[src/rtl/piso_pkg.sv]
// Shared types for the piso_tx transmitter and receiver-side loopback benches.
package piso_pkg;

  typedef enum logic [1:0] {
    IDLE   = 2'd0,
    SHIFT  = 2'd1,
    PARITY = 2'd2
  } piso_state_t;

  localparam int PISO_WIDTH_DEF = 4;

endpackage

[src/rtl/piso_tx.sv]
// Parallel-in serial-out transmitter: valid/ready word load, one bit per clock, gapless streaming.
// Optional even-parity trailer cycle when PISO_TX_PARITY_EN is defined.
module piso_tx
  import piso_pkg::*;
#(
  parameter int WIDTH     = PISO_WIDTH_DEF,
  parameter bit MSB_FIRST = 1'b1
) (
  input  logic             clk,
  input  logic             reset,
  input  logic [WIDTH-1:0] data_in,
  input  logic             load_valid,
  output logic             load_ready,
  output logic             serial_out,
  output logic             frame_valid,
  output logic             last_bit,
  output piso_state_t      dbg_state
);

  localparam int CW = $clog2(WIDTH);
  localparam logic [CW-1:0] LAST_CNT = CW'(WIDTH - 1);

  // Handshake: a word moves when load_valid && load_ready at a rising edge;
  // the source must hold data_in stable until then, and data_in is ignored otherwise.
  piso_state_t      r_state;
  logic [WIDTH-2:0] r_shift;
  logic [CW-1:0]    r_cnt;
  logic             r_serial;
  logic             r_fv;
  logic             r_last;
`ifdef PISO_TX_PARITY_EN
  logic             r_parity;
`endif

  logic             w_last_data;
  logic             w_ready_state;
  logic             w_accept;
  logic             w_first_bit;
  logic [WIDTH-2:0] w_rest;
  logic             w_next_bit;
  logic [WIDTH-2:0] w_shifted;

  assign w_last_data = (r_state == SHIFT) && (r_cnt == LAST_CNT);
`ifdef PISO_TX_PARITY_EN
  assign w_ready_state = (r_state == IDLE) || (r_state == PARITY);
`else
  assign w_ready_state = (r_state == IDLE) || w_last_data;
`endif
  assign load_ready = !reset && w_ready_state;
  assign w_accept   = load_valid && load_ready;

  // The first bit goes straight to serial_out; the shift register only holds what remains.
  assign w_first_bit = MSB_FIRST ? data_in[WIDTH-1]   : data_in[0];
  assign w_rest      = MSB_FIRST ? data_in[WIDTH-2:0] : data_in[WIDTH-1:1];
  assign w_next_bit  = MSB_FIRST ? r_shift[WIDTH-2]   : r_shift[0];
  assign w_shifted   = MSB_FIRST ? (r_shift << 1)     : (r_shift >> 1);

  always_ff @(posedge clk) begin
    if (reset) begin
      r_state  <= IDLE;
      r_shift  <= '0;
      r_cnt    <= '0;
      r_serial <= 1'b0;
      r_fv     <= 1'b0;
      r_last   <= 1'b0;
`ifdef PISO_TX_PARITY_EN
      r_parity <= 1'b0;
`endif
    end else if (w_accept) begin
      r_state  <= SHIFT;
      r_shift  <= w_rest;
      r_cnt    <= '0;
      r_serial <= w_first_bit;
      r_fv     <= 1'b1;
      r_last   <= 1'b0;
`ifdef PISO_TX_PARITY_EN
      r_parity <= ^data_in;
`endif
    end else begin
      case (r_state)
        SHIFT: begin
          if (r_cnt == LAST_CNT) begin
`ifdef PISO_TX_PARITY_EN
            r_state  <= PARITY;
            r_serial <= r_parity;
            r_fv     <= 1'b1;
            r_last   <= 1'b1;
`else
            r_state  <= IDLE;
            r_cnt    <= '0;
            r_serial <= 1'b0;
            r_fv     <= 1'b0;
            r_last   <= 1'b0;
`endif
          end else begin
            r_serial <= w_next_bit;
            r_shift  <= w_shifted;
            r_cnt    <= r_cnt + CW'(1);
`ifdef PISO_TX_PARITY_EN
            r_last   <= 1'b0;
`else
            r_last   <= ((r_cnt + CW'(1)) == LAST_CNT);
`endif
          end
        end
        default: begin
          // IDLE, or the parity cycle ending without a follow-on word
          r_state  <= IDLE;
          r_cnt    <= '0;
          r_serial <= 1'b0;
          r_fv     <= 1'b0;
          r_last   <= 1'b0;
        end
      endcase
    end
  end

  assign serial_out  = r_serial;
  assign frame_valid = r_fv;
  assign last_bit    = r_last;
  assign dbg_state   = r_state;

endmodule

[config.mk]
export PLATFORM = asap7
export DESIGN_NAME = piso_tx
export DESIGN_NICKNAME = d
export VERILOG_FILES = /design/src/rtl/piso_pkg.sv /design/src/rtl/piso_tx.sv
export SDC_FILE = /design/constraint.sdc
export NUM_CORES = 1
export LEC_CHECK = 0
export BUFFER_PORTS_ARGS = -buffer_cell BUFx4_ASAP7_75t_R
export CORE_AREA = 1.5 1.5 5.6 5.8
export CORNER = WC
export CTS_CLUSTER_DIAMETER = 15
export DETAILED_ROUTE_END_ITERATION = 16
export DIE_AREA = 0 0 7.1 7.3
export SLEW_MARGIN = 20
export SYNTH_ARGS = -nofsm -noshare
export SYNTH_HDL_FRONTEND = slang
export SYNTH_SLANG_ARGS = --single-unit
[constraint.sdc]
# times in ps, capacitances in fF
create_clock -name clk -period 425 [get_ports clk]
set_clock_uncertainty 10 [all_clocks]
set_input_delay 21.25 -clock clk [delete_from_list [all_inputs] [get_ports clk]]
set_output_delay 21.25 -clock clk [all_outputs]
set_load 2 [all_outputs]
Yosys cells after proc, flatten, opt, wreduce, memory -nomap -nowiden. Index checks and enable logic that the tools add are counted.

Flip-flop bits (word level): 9. Input bits: 7. Output and inout bits: 6. Logic and storage cells: 33.

Add/subtract/negate cells: 1. Equal/unequal tests: 4. Mux-type cells: 12. Bitwise operators: 1. Reduce and logical (&&, ||, !) cells: 9.

Operator list (count): 1-bit two-way mux (9); 3-bit two-way mux (3); 2-bit equality test, second input constant (2); 4-bit OR reduction (1); 1-bit logical AND (3); 3-bit by 2-bit inequality test with 1-bit output, second input constant (1); 2-bit by 1-bit adder with 2-bit output, second input constant (1); 2-bit logical NOT (1); 2-bit inequality test, second input constant (1); 2-bit AND reduction (1); 2-bit nonzero test (1); 1-bit logical NOT (1); 1-bit logical OR (1); 1-bit inverter (1).

Longest topological paths before layout. Gate-level depths: netlist of the first run.

Depth after elaboration: 7. Mapped depth: 5.

Worst setup path before layout of the first run. Ideal clock, no wire load.

Kind: register to register. Start point: register r_cnt[0]. End point: register r_serial (netlist: serial_out). Library setup time: 28.2 ps. Arrival: 217.1 ps. Required time: 386.8 ps. Setup slack: 169.7 ps. Stages on the path, launching flop included: 4. Buffers on the path: 0. Cells stage by stage: DFFHQNx1 NOR2x1 OA211x2 OA21x2.

Word-level cells in the longest chain between the ends: 6. Elaborated cells on any way between the ends: 8. Those cells by class: 1 x eq/ne; 3 x mux; 4 x reduce/logical.

Ends and longest elaborated chain: from (decl) (RTL line piso_tx.sv:27) `logic [CW-1:0] r_cnt;`; from (signal assigned) (RTL line piso_tx.sv:98) `r_cnt <= r_cnt + CW'(1);`; 2-bit equality test (*) (RTL line piso_tx.sv:43, piso_tx.sv:82); 1-bit logical AND (RTL line piso_tx.sv:43) `assign w_last_data = (r_state == SHIFT) && (r_cnt == LAST_CNT);`; 1-bit logical OR (RTL line piso_tx.sv:47) `assign w_ready_state = (r_state == IDLE) || w_last_data;`; 1-bit logical AND (RTL line piso_tx.sv:49) `assign load_ready = !reset && w_ready_state;`; 1-bit logical AND (RTL line piso_tx.sv:50) `assign w_accept = load_valid && load_ready;`; 1-bit two-way mux (*) (RTL line piso_tx.sv:69) `end else if (w_accept) begin`; to (signal assigned) (RTL line piso_tx.sv:73) `r_serial <= w_first_bit;`; to (signal assigned) (RTL line piso_tx.sv:96) `r_serial <= w_next_bit;`; to (decl) (RTL line piso_tx.sv:28) `logic r_serial;`.

Every way passes the cells marked *; elsewhere a longest branch is shown, timed or not. A chain may end at the register's enable or synchronous reset.

Worst setup path in the final report of the first run.
Start point: register r_cnt[0]. End point: output load_ready.

Word-level cells in the longest chain between the ends: 4.

Ends and longest elaborated chain: 2-bit equality test (RTL line piso_tx.sv:43); 1-bit logical AND (RTL line piso_tx.sv:43); 1-bit logical OR (RTL line piso_tx.sv:47); 1-bit logical AND (RTL line piso_tx.sv:49); to (decl) (RTL line piso_tx.sv:13) `output logic load_ready,`.

No other way between the ends.

==> results.md, run 1 <==
- Clk slew on worst S/H paths: 25 ps
- TritonCTS clock tree: built
- Fillers: 90
- Share of power burned in registers: 0.523
- M3 WL: 31 um
- VDD IR-drop max: 1410 uV
- Switching share of total power: 0.246
- Fin crit share: 0.816
- Clock share of power: 0.303
- CP dominant cell by count: NOR2x1
- GRT Util Overall: 0.0259
- Setup TNS Final: 0 ps
- Leading area contributor after synthesis: DFFHQNx1
- Cell row count: 15
- Fraction of layout cells with a size suffix above 1: 0.472
- Final wirelength: 89 um
- Hold depth: 3
- Netlist cell types: 16
- Net switching power: 0.00000923 W
- Chip Height: 7.30 um
- Root buffer cell: BUFx2
- Top Usage Layer GRT: M2
- Antenna diodes: 0
- Final ANT Viol Nets: 0
- Min Hold Slack: 5.84 ps
- DR vias/cell: 4.18
- Crit-path max cell delay: 98 ps
- PostCTS Resize Cnt: 0
- M4 GRT Util: 0.0211
- Worst slew pin tran: 108 ps
- Maximum capacitance violations: 0
- Largest cells by area after synthesis: DFFHQNx1, OA211x2, NOR2x1
- DRC: 0
- First-pass GRT wire length: 156 um
- Final Max Slew Viols: 0
- Drt first pass iters: 2
- CP startpoint: r_cnt[0]
- Die area: 51.8 um^2
- RSZ-0062 raised after global routing: no
- CP Data Arrival Time: 316 ps
- Synth warnings: 1
- Cts bufs inserted: 3
- CP max-delay cell: DFFHQNx1
- Chip width: 7.10 um
- Final Critical Period: 347 ps
- Dpl hpwl: 72.1 um
- Int Pwr: 0.0000282 W
- DR WL M4: 9 um
- Clk buf depth: 2
- H-Tree Depth: 1
- Final setup vio count: 0
- Flops & latches, synth: 8
- M2 GRT Util: 0.0527
- Setup Buffers After CTS: 0
- LEAKAGE: 82.2 nW
- Comb pwr share: 0.174
- Nets: 62
- R2r setup slk: 162 ps
- CP cell instances: NOR2x1, NOR2x1, NOR2x1, BUFx4
- Synth-to-Final Area Change: 33.3%
- Sequential cell area fraction in the yosys report: 0.420
- PwrDens: 5060 nW/um^2
- Max Freq: 2880 MHz
- DR WL/cell: 1.07 um
- Worst slew margin relative to its limit: 0.661
- Clock sinks: 8
- Core box area: 16.4 um^2
- GP Congestion: 0.463
- Initial Util: 0.339
- Register Area: 2.33 um^2
- DRT iter0 DRCs: 4
- Worst setup SP type: register
- Multi-input combinational cell area: 2.48 um^2
- WL M2: 39 um
- Routed vias: 347
- RR Endpoint: frame_valid
- I/O Buffers: 11
- Crit Reg-Reg Startpoint: r_cnt[0]
- Crit Path Max Fanout: 6
- Grt ovf: 0
- Mean Syn Cell Area: 0.129 um^2
- Grt M3 use: 0.0340
- Top Ports: 13
- Vias in the first global route: 355
- Final hold vios: 0
- Crit. End Element: output port
- Cell area after synthesis: 5.56 um^2
- Post-Synthesis Cells: 43
- Reg2reg path depth: 3
- CP endpoint: load_ready
- Post-route cell area: 7.41 um^2
- Outcome: completed
- Setup CP Type: register to output port
- Req. time, crit path: 394 ps
- Largest net degree at the start of global routing: 9
- Hold Path Class: input port to register
- Synth top area share: 0.420
- Placed instance area: 7.12 um^2
- Worst-Skew Late Latency: 55 ps
- # hold bufs at CTS: 1
- Syn Nets: 50
==> stage by stage <==
stage | setup WS, ps | util | power [W] | cells
after floorplan | 170 | - | 0.0000246 | 43
after global placement | 141 | 0.434 | 0.0000266 | 79
after detailed placement | 141 | 0.434 | 0.0000266 | 79
after CTS | 76.1 | 0.452 | 0.0000378 | 83
after global routing | 59.4 | 0.452 | 0.0000388 | 83
final | 78.0 | 0.452 | 0.0000375 | 83
==> cells in the mapped netlist (all sizes together) <==
cell type / instances
DFFHQN: 8
INV: 6
BUF: 5
NOR2: 5
OA211: 4
NAND2: 3
AOI211: 2
OA21: 2
OR2: 2
AND2: 1
AND3: 1
AO21: 1
NOR3: 1
TIELO: 1
XOR2: 1
==> layout make-up <==
class,count,area share
inverters,6,0.0354
tie cells,1,0.00591
clock buffers,3,0.0295
flip-flops and latches,8,0.315
repair buffers,12,0.161
multi-input cells,23,0.335
well taps,30,0.118
==> sequential cells by signal, summed over array words and instances, names as in the netlist <==
register / cells
last_bit: 1
r_cnt: 2
r_shift: 3
serial_out: 1
frame_valid: 1
==> how the worst min path moves through the flow <==
| stage | start | slack (ps) | end |
|---|---|---|---|
| final | reset | 6 | r_shift[2] |
| after global routing | reset | 5 | r_shift[2] |
| after CTS | reset | 5 | r_shift[2] |
| after detailed placement | reset | 46 | r_shift[2] |
| after global placement | reset | 46 | r_shift[2] |
| after floorplan | reset | 4 | r_shift[1] |
==> cell usage in the layout, fill, tap and decap left out <==
master / netlist / routed
OA211x2: 4 / 4
INVx1: 6 / 6
AND3x1: 1 / 1
TIELOx1: 1 / 1
AOI211x1: 2 / 2
OR2x2: 2 / 2
NOR3x1: 1 / 1
NOR2x1: 5 / 5
AO21x1: 1 / 1
AND2x2: 1 / 1
XOR2x2: 1 / 1
BUFx2: 4 / 4
BUFx4: 0 / 11
DFFHQNx1: 8 / 8
OA21x2: 2 / 2
NAND2x1: 3 / 3
==> worst max-delay path: cells and delay by family, from the launching register on <==
kind / cells / cell delay [ps]
simple gates: 3 / 123
buf+inv: 1 / 41
flops: 1 / 98
==> power groups by stage <==
stage               sequential [W]  clock (W)  combinational (W)
finish                   0.0000196  0.0000114         0.00000651
global route             0.0000197  0.0000122         0.00000686
CTS                      0.0000196  0.0000115         0.00000659
detailed placement       0.0000202          0         0.00000645
global placement         0.0000202          0         0.00000647
floorplan                0.0000197          0         0.00000492
==> layer usage <==
metal,up-vias,share of wire
M7,-,0
M6,0,0
M5,0,0.11
M4,11,0.10
M3,22,0.35
M2,161,0.44
M1,153,-
==> cells by family (layout without fill, tap and decap cells) <==
family                    count (synthesis)  after routing  share of synthesized area
buffers and inverters                    11             21                      0.126
AOI/OAI and AO/OA                         9              9                      0.199
other                                     1              1                    0.00787
and+or+nand+nor                          13             13                      0.218
DFF                                       8              8                      0.420
xor gates and xnor gates                  1              1                     0.0289
Note: power is estimated with default switching activity, not from simulation.
==> inputs of run 2 (changes only) <==
==> constraint.sdc (replaced) <==
# times in ps, capacitances in fF
create_clock -name clk -period 305 [get_ports clk]
set_clock_uncertainty 10 [all_clocks]
set_input_delay 15.25 -clock clk [delete_from_list [all_inputs] [get_ports clk]]
set_output_delay 15.25 -clock clk [all_outputs]
set_load 2 [all_outputs]
==> run 2 against run 1 <==
Count of clock-buffer cells in the layout did not move. Final cell count rose by 11%. Sequential power rose by 38%. Final area rose by 9.8%. Clock power rose by 35%. Critical path depth did not move.
==> results.md, run 2 (same netlist as run 1, synthesis figures left out) <==
- Final hold vios: 0 (unchanged)
- Top Ports: 13 (unchanged)
- DR vias/cell: 4.38 (was 4.18)
- Final Max Slew Viols: 0 (unchanged)
- Nets: 71 (was 62)
- Drt first pass iters: 2 (unchanged)
- Commonest cells after routing, fill and taps aside: BUFx2, BUFx4, DFFHQNx1, INVx1 (was BUFx4, DFFHQNx1, INVx1, NOR2x1)
- Vias in the first global route: 385 (was 355)
- Hold Path Origin: load_valid (was reset)
- Cell row count: 15 (unchanged)
- Max Freq: 3380 MHz
- Antenna diodes: 0 (unchanged)
- Worst slew margin relative to its limit: 0.819 (was 0.661)
- Register Area: 2.35 um^2 (was 2.33 um^2)
- CP delay by family, top: flip-flops (was simple AND/OR/NAND/NOR gates)
- Chip Height: 7.30 um (unchanged)
- Hold Path End: frame_valid (was r_shift[2])
- CP dominant cell by count: NOR2x1 (unchanged)
- Grt ovf: 0 (unchanged)
- Largest net degree at the start of global routing: 9 (unchanged)
- CP cell instances: NOR2x2, NOR2x1, NOR2x1, BUFx4 (was NOR2x1, NOR2x1, NOR2x1, BUFx4)
- CP startpoint: r_cnt[1] (was r_cnt[0])
- Top Registers: r_shift (3), r_cnt (2) (unchanged)
- Crit. End Element: output port (unchanged)
- DRT iter0 DRCs: 8 (was 4)
- Hold depth: 2 (was 3)
- Initial Util: 0.339 (unchanged)
- Crit-path max cell delay: 94 ps (was 98 ps)
- Setup CP Type: register to output port (unchanged)
- Top reg by flops: r_shift (unchanged)
- Die area: 51.8 um^2 (unchanged)
- RR Endpoint: r_cnt[1] (was frame_valid)
- Root buffer cell: BUFx2 (unchanged)
- Reg2reg path depth: 5 (was 3)
- Dpl hpwl: 70 um (was 72.1 um)
- Cts bufs inserted: 3 (unchanged)
- Post-route cell area: 8.14 um^2 (was 7.41 um^2)
- Clk slew on worst S/H paths: 22 ps (was 25 ps)
- Synth-to-Final Area Change: 46.5% (was 33.3%)
- Fin crit share: 0.970
- CP max-delay cell: DFFHQNx1 (unchanged)
- Final ANT Viol Nets: 0 (unchanged)
- Final Critical Period: 296 ps
- Req. time, crit path: 280 ps (was 394 ps)
- Hold Path Class: input port to register (unchanged)
- DRC: 0 (unchanged)
- PwrDens: 6530 nW/um^2 (was 5060 nW/um^2)
- Placed instance area: 7.19 um^2 (was 7.12 um^2)
- Clk buf depth: 2 (unchanged)
- Final Util: 0.496 (was 0.452)
- GP Congestion: 0.460 (was 0.463)
- LEAKAGE: 96.2 nW (was 82.2 nW)
- Worst-Skew Late Latency: 54 ps (was 55 ps)
- Fraction of layout cells with a size suffix above 1: 0.581 (was 0.472)
- I/O Buffers: 11 (unchanged)
- Core box area: 16.4 um^2 (unchanged)
- Crit Reg-Reg Startpoint: r_cnt[1] (was r_cnt[0])
- Clock sinks: 8 (unchanged)
- Final wirelength: 96 um (was 89 um)
- TritonCTS clock tree: built (unchanged)
- DR WL/cell: 1.04 um (was 1.07 um)
- CP Buf/Inv Count: 1 (unchanged)
- Chip width: 7.10 um (unchanged)
- Worst slew pin tran: 57.9 ps (was 108 ps)
- Multi-input combinational cell area: 2.54 um^2 (was 2.48 um^2)
- Max reg flops: 3 (unchanged)
- Maximum capacitance violations: 0 (unchanged)
- R2r setup slk: 37 ps (was 162 ps)
- GRT Util Overall: 0.0260 (was 0.0259)
- First-pass GRT wire length: 157 um (was 156 um)
- H-Tree Depth: 1 (unchanged)
- Worst setup SP type: register (unchanged)
- Setup TNS Final: 0 ps (unchanged)
- Routed vias: 403 (was 347)
- Fillers: 88 (was 90)
- Final setup vio count: 0 (unchanged)
- Most common cell after layout, fill and taps aside: BUFx2 (was BUFx4)
- Crit Path Max Fanout: 5 (was 6)
- Outcome: completed (unchanged)
- VDD IR-drop max: 1450 uV (was 1410 uV)
- Crit path depth: 4 (unchanged)
- CP Data Arrival Time: 271 ps (was 316 ps)
## run 2: per-layer routing
layer | part of all wire | GRT usage | up-vias | routed length [um]
M1 | - | - | 171 | -
M5 | 0.083 | 0.0161 | 0 | 8
M7 | 0 | 0 | - | 0
M4 | 0.13 | 0.0268 | 7 | 12
M3 | 0.39 | 0.0359 | 28 | 37
M2 | 0.40 | 0.0526 | 197 | 38
M6 | 0 | 0 | 0 | 0
## run 2: where the power goes
group / leakage (nW) / internal (W) / switching (W) / total, W
combinational: 71.0 / 0.00000635 / 0.00000422 / 0.0000106
sequential: 22.3 / 0.0000261 / 0.00000100 / 0.0000271
clock: 2.83 / 0.00000779 / 0.00000761 / 0.0000154
## run 2: timing repair
| action | in CTS | in global routing |
|---|---|---|
| hold buffers | 1 | 1 |
| setup buffers | 2 | 5 |
| cloned | 0 | 0 |
| hold endpoints to repair | 2 | 1 |
| resized for setup | 2 | 0 |
| setup endpoints to repair | 1 | 1 |
| pin swaps | 0 | 1 |
## run 2: final cells by class
cell class                      count  area share
Tie cell                            1     0.00538
Inverter                            6      0.0323
Tap cell                           30       0.108
Timing Repair Buffer               21       0.228
Sequential cell                     8       0.289
Multi-Input combinational cell     23       0.312
Clock buffer                        3      0.0269
## run 2: worst max path at each step
stage,end
after global placement,load_ready
after floorplan,serial_out
after CTS,load_ready
after global routing,load_ready
final,load_ready
after detailed placement,load_ready
## run 2: per-stage QoR
stage / cells / setup WS, ps / power (W) / hold slack (ps)
floorplan: 43 / 49.7 / 0.0000343 / -1.75
global placement: 80 / 33.5 / 0.0000373 / 40.1
detailed placement: 80 / 29.2 / 0.0000372 / 40.4
CTS: 86 / 5.74 / 0.0000528 / 0.498
global route: 92 / -0.305 / 0.0000550 / 5.73
finish: 92 / 9.25 / 0.0000531 / 7.88
==> inputs of run 3 (changes only) <==
--- a/config.mk
+++ b/config.mk
@@ -5,7 +5,7 @@
 export SDC_FILE = /design/constraint.sdc
 export NUM_CORES = 1
 export LEC_CHECK = 0
-export BUFFER_PORTS_ARGS = -buffer_cell BUFx4_ASAP7_75t_R
+export BUFFER_PORTS_ARGS = -buffer_cell BUFx2_ASAP7_75t_R
 export CORE_AREA = 1.5 1.5 5.6 5.8
 export CORNER = WC
 export CTS_CLUSTER_DIAMETER = 15
==> run 3 against run 2 <==
Combinational power fell by 18%. Highest routed layer unchanged. Die area did not move. Flip-flop and latch count did not move. Final cell count fell by 3.3%. Critical path depth did not move. Wire length fell by 6.3%. Clock power barely moved. First-iteration DRC count fell by 63%. Non-clock buffer count fell by 3. Worst setup slack improved by 3.4 ps. Sequential share of layout area rose by 2.0 points. Worst hold slack got worse by 7.3 ps.
==> results.md, run 3 (same netlist as run 1, synthesis figures left out) <==
- Clock sinks: 8 (unchanged)
- Outcome: completed (unchanged)
- Max reg flops: 3 (unchanged)
- DR WL/cell: 1.01 um (was 1.04 um)
- Core box area: 16.4 um^2 (unchanged)
- Final Util: 0.463 (was 0.496)
- CP cell instances: NOR2x2, NOR2x1, NOR2x1, BUFx2 (was NOR2x2, NOR2x1, NOR2x1, BUFx4)
- Clk slew on worst S/H paths: 22 ps (about the same)
- Fraction of layout cells with a size suffix above 1: 0.559 (was 0.581)
- Initial Util: 0.339 (unchanged)
- VDD IR-drop max: 1890 uV (was 1450 uV)
- Nets: 68 (was 71)
- Crit Path Max Fanout: 4 (was 5)
- DR vias/cell: 4.18 (was 4.38)
- Final ANT Viol Nets: 0 (unchanged)
- Fin crit share: 0.958 (was 0.970)
- Comb pwr share: 0.169 (was 0.200)
- LEAKAGE: 83.1 nW (was 96.2 nW)
- Tot Pwr: 0.0000513 W (was 0.0000531 W)
- Largest net degree at the start of global routing: 9 (unchanged)
- I/O Buffers: 11 (unchanged)
- Post-route cell area: 7.60 um^2 (was 8.14 um^2)
- M3 WL: 31 um (was 37 um)
- Share of power burned in registers: 0.534 (was 0.510)
- Clk buf depth: 2 (unchanged)
- Drt first pass iters: 2 (unchanged)
- CP Data Arrival Time: 267 ps (was 271 ps)
- CP max-delay cell: DFFHQNx1 (unchanged)
- Final wirelength: 90 um (was 96 um)
- Setup TNS Final: 0 ps (unchanged)
- DRC: 0 (unchanged)
- Grt ovf: 0 (unchanged)
- Root buffer cell: BUFx2 (unchanged)
- Chip width: 7.10 um (unchanged)
- Antenna diodes: 0 (unchanged)
- Die area: 51.8 um^2 (unchanged)
- Top Ports: 13 (unchanged)
- Chip Height: 7.30 um (unchanged)
- WL M2: 38 um (unchanged)
- Final Critical Period: 292 ps (was 296 ps)
- CP dominant cell by count: NOR2x1 (unchanged)
- Int Pwr: 0.0000387 W (was 0.0000402 W)
- Routed vias: 372 (was 403)
- Clock share of power: 0.298 (was 0.290)
- Max Freq: 3420 MHz (was 3380 MHz)
- Crit-path max cell delay: 99 ps (was 94 ps)
- Dpl hpwl: 71.7 um (was 70 um)
- RSZ-0062 raised after global routing: no
- Most common cell after layout, fill and taps aside: BUFx2 (unchanged)
- Net switching power: 0.0000126 W (was 0.0000128 W)
- Worst setup SP type: register (unchanged)
- Cell row count: 15 (unchanged)
- Synth-to-Final Area Change: 36.7% (was 46.5%)
- Maximum capacitance violations: 0 (unchanged)
- PwrDens: 6760 nW/um^2 (was 6530 nW/um^2)
- DRT iter0 DRCs: 3 (was 8)
- Worst-Skew Late Latency: 54 ps (about the same)
- Crit. End Element: output port (unchanged)
- CP delay by family, top: flip-flops (unchanged)
- First-pass GRT wire length: 153 um (was 157 um)
- Setup CP Type: register to output port (unchanged)
- Cts bufs inserted: 3 (unchanged)
- Worst slew pin tran: 70.7 ps (was 57.9 ps)
- Placed Cells: 80 (unchanged)
- Req. time, crit path: 280 ps (about the same)
- H-Tree Depth: 1 (unchanged)
- CP Buf/Inv Count: 1 (unchanged)
- DR WL M4: 11 um (was 12 um)
- Commonest cells after routing, fill and taps aside: BUFx2, DFFHQNx1, INVx1, NOR2x1, OA211x2 (was BUFx2, BUFx4, DFFHQNx1, INVx1)
- TritonCTS clock tree: built (unchanged)
- Switching share of total power: 0.245 (was 0.241)
- GRT Util Overall: 0.0251 (was 0.0260)
- Placed instance area: 6.87 um^2 (was 7.19 um^2)
- GP Congestion: 0.458 (was 0.460)
- Final hold vios: 0 (unchanged)
- Final setup vio count: 0 (unchanged)
- Top reg by flops: r_shift (unchanged)
- Vias in the first global route: 348 (was 385)
- Top Registers: r_shift (3), r_cnt (2) (unchanged)
- Final Max Slew Viols: 0 (unchanged)
- Worst slew margin relative to its limit: 0.779 (was 0.819)
- Hold Path Class: input port to register (unchanged)
- Fin cells: 89 (was 92)
## run 3: repair_timing
item,4_1_cts,5_1_grt
hold buffers,2,0
setup buffers,1,3
endpoints found under the setup margin,1,1
pin swaps,0,1
gates resized for setup,1,1
endpoints found under the hold margin,2,0
## run 3: worst paths after layout
check                   from          to  slack, ps  cells after the start
setup reg to reg    r_cnt[1]  serial_out         35                      4
setup / recovery    r_cnt[1]  load_ready         13                      4
hold reg to reg   r_shift[1]  r_shift[2]         69                      1
hold / removal         reset  r_shift[1]        0.6                      3
## run 3: worst register-to-register path, stage delays in order (launching register included)
cell	delay [ps]
DFFHQNx1	99
NOR2x2	33
BUFx2	38
OA211x2	48
OA21x2	37
## run 3: power by group through the flow
stage / sequential (W) / combinational, W / clock (W)
after floorplan: 0.0000275 / 0.00000684 / 0
after global placement: 0.0000280 / 0.00000814 / 0
after detailed placement: 0.0000280 / 0.00000812 / 0
after CTS: 0.0000273 / 0.00000872 / 0.0000157
after global routing: 0.0000275 / 0.00000916 / 0.0000164
final: 0.0000274 / 0.00000865 / 0.0000153
## run 3: final cells by class
class                           count  area, um^2
Tap cell                           30       0.875
Timing Repair Buffer               18        1.31
Inverter                            6       0.262
Fill cell                          92        8.81
Tie cell                            1      0.0437
Clock buffer                        3       0.219
Sequential cell                     8        2.35
Multi-Input combinational cell     23        2.54
## run 3: through the flow
stage / setup slack (ps) / hold slack (ps)
6_report: 12.7 / 0.586
5_1_grt: 0.498 / 0.666
4_1_cts: 0.531 / 0.847
3_5_place_dp: 36.7 / 39.5
3_3_place_gp: 38.6 / 38.7
2_1_floorplan: 49.7 / -1.75
## run 3: metal layers
layer	up-vias	GRT usage	part of all wire
M2	179	0.0527	0.42
M3	21	0.0328	0.34
M1	165	-	-
M5	0	0.0161	0.089
M6	0	0	0
M7	-	0	0
M4	7	0.0251	0.12
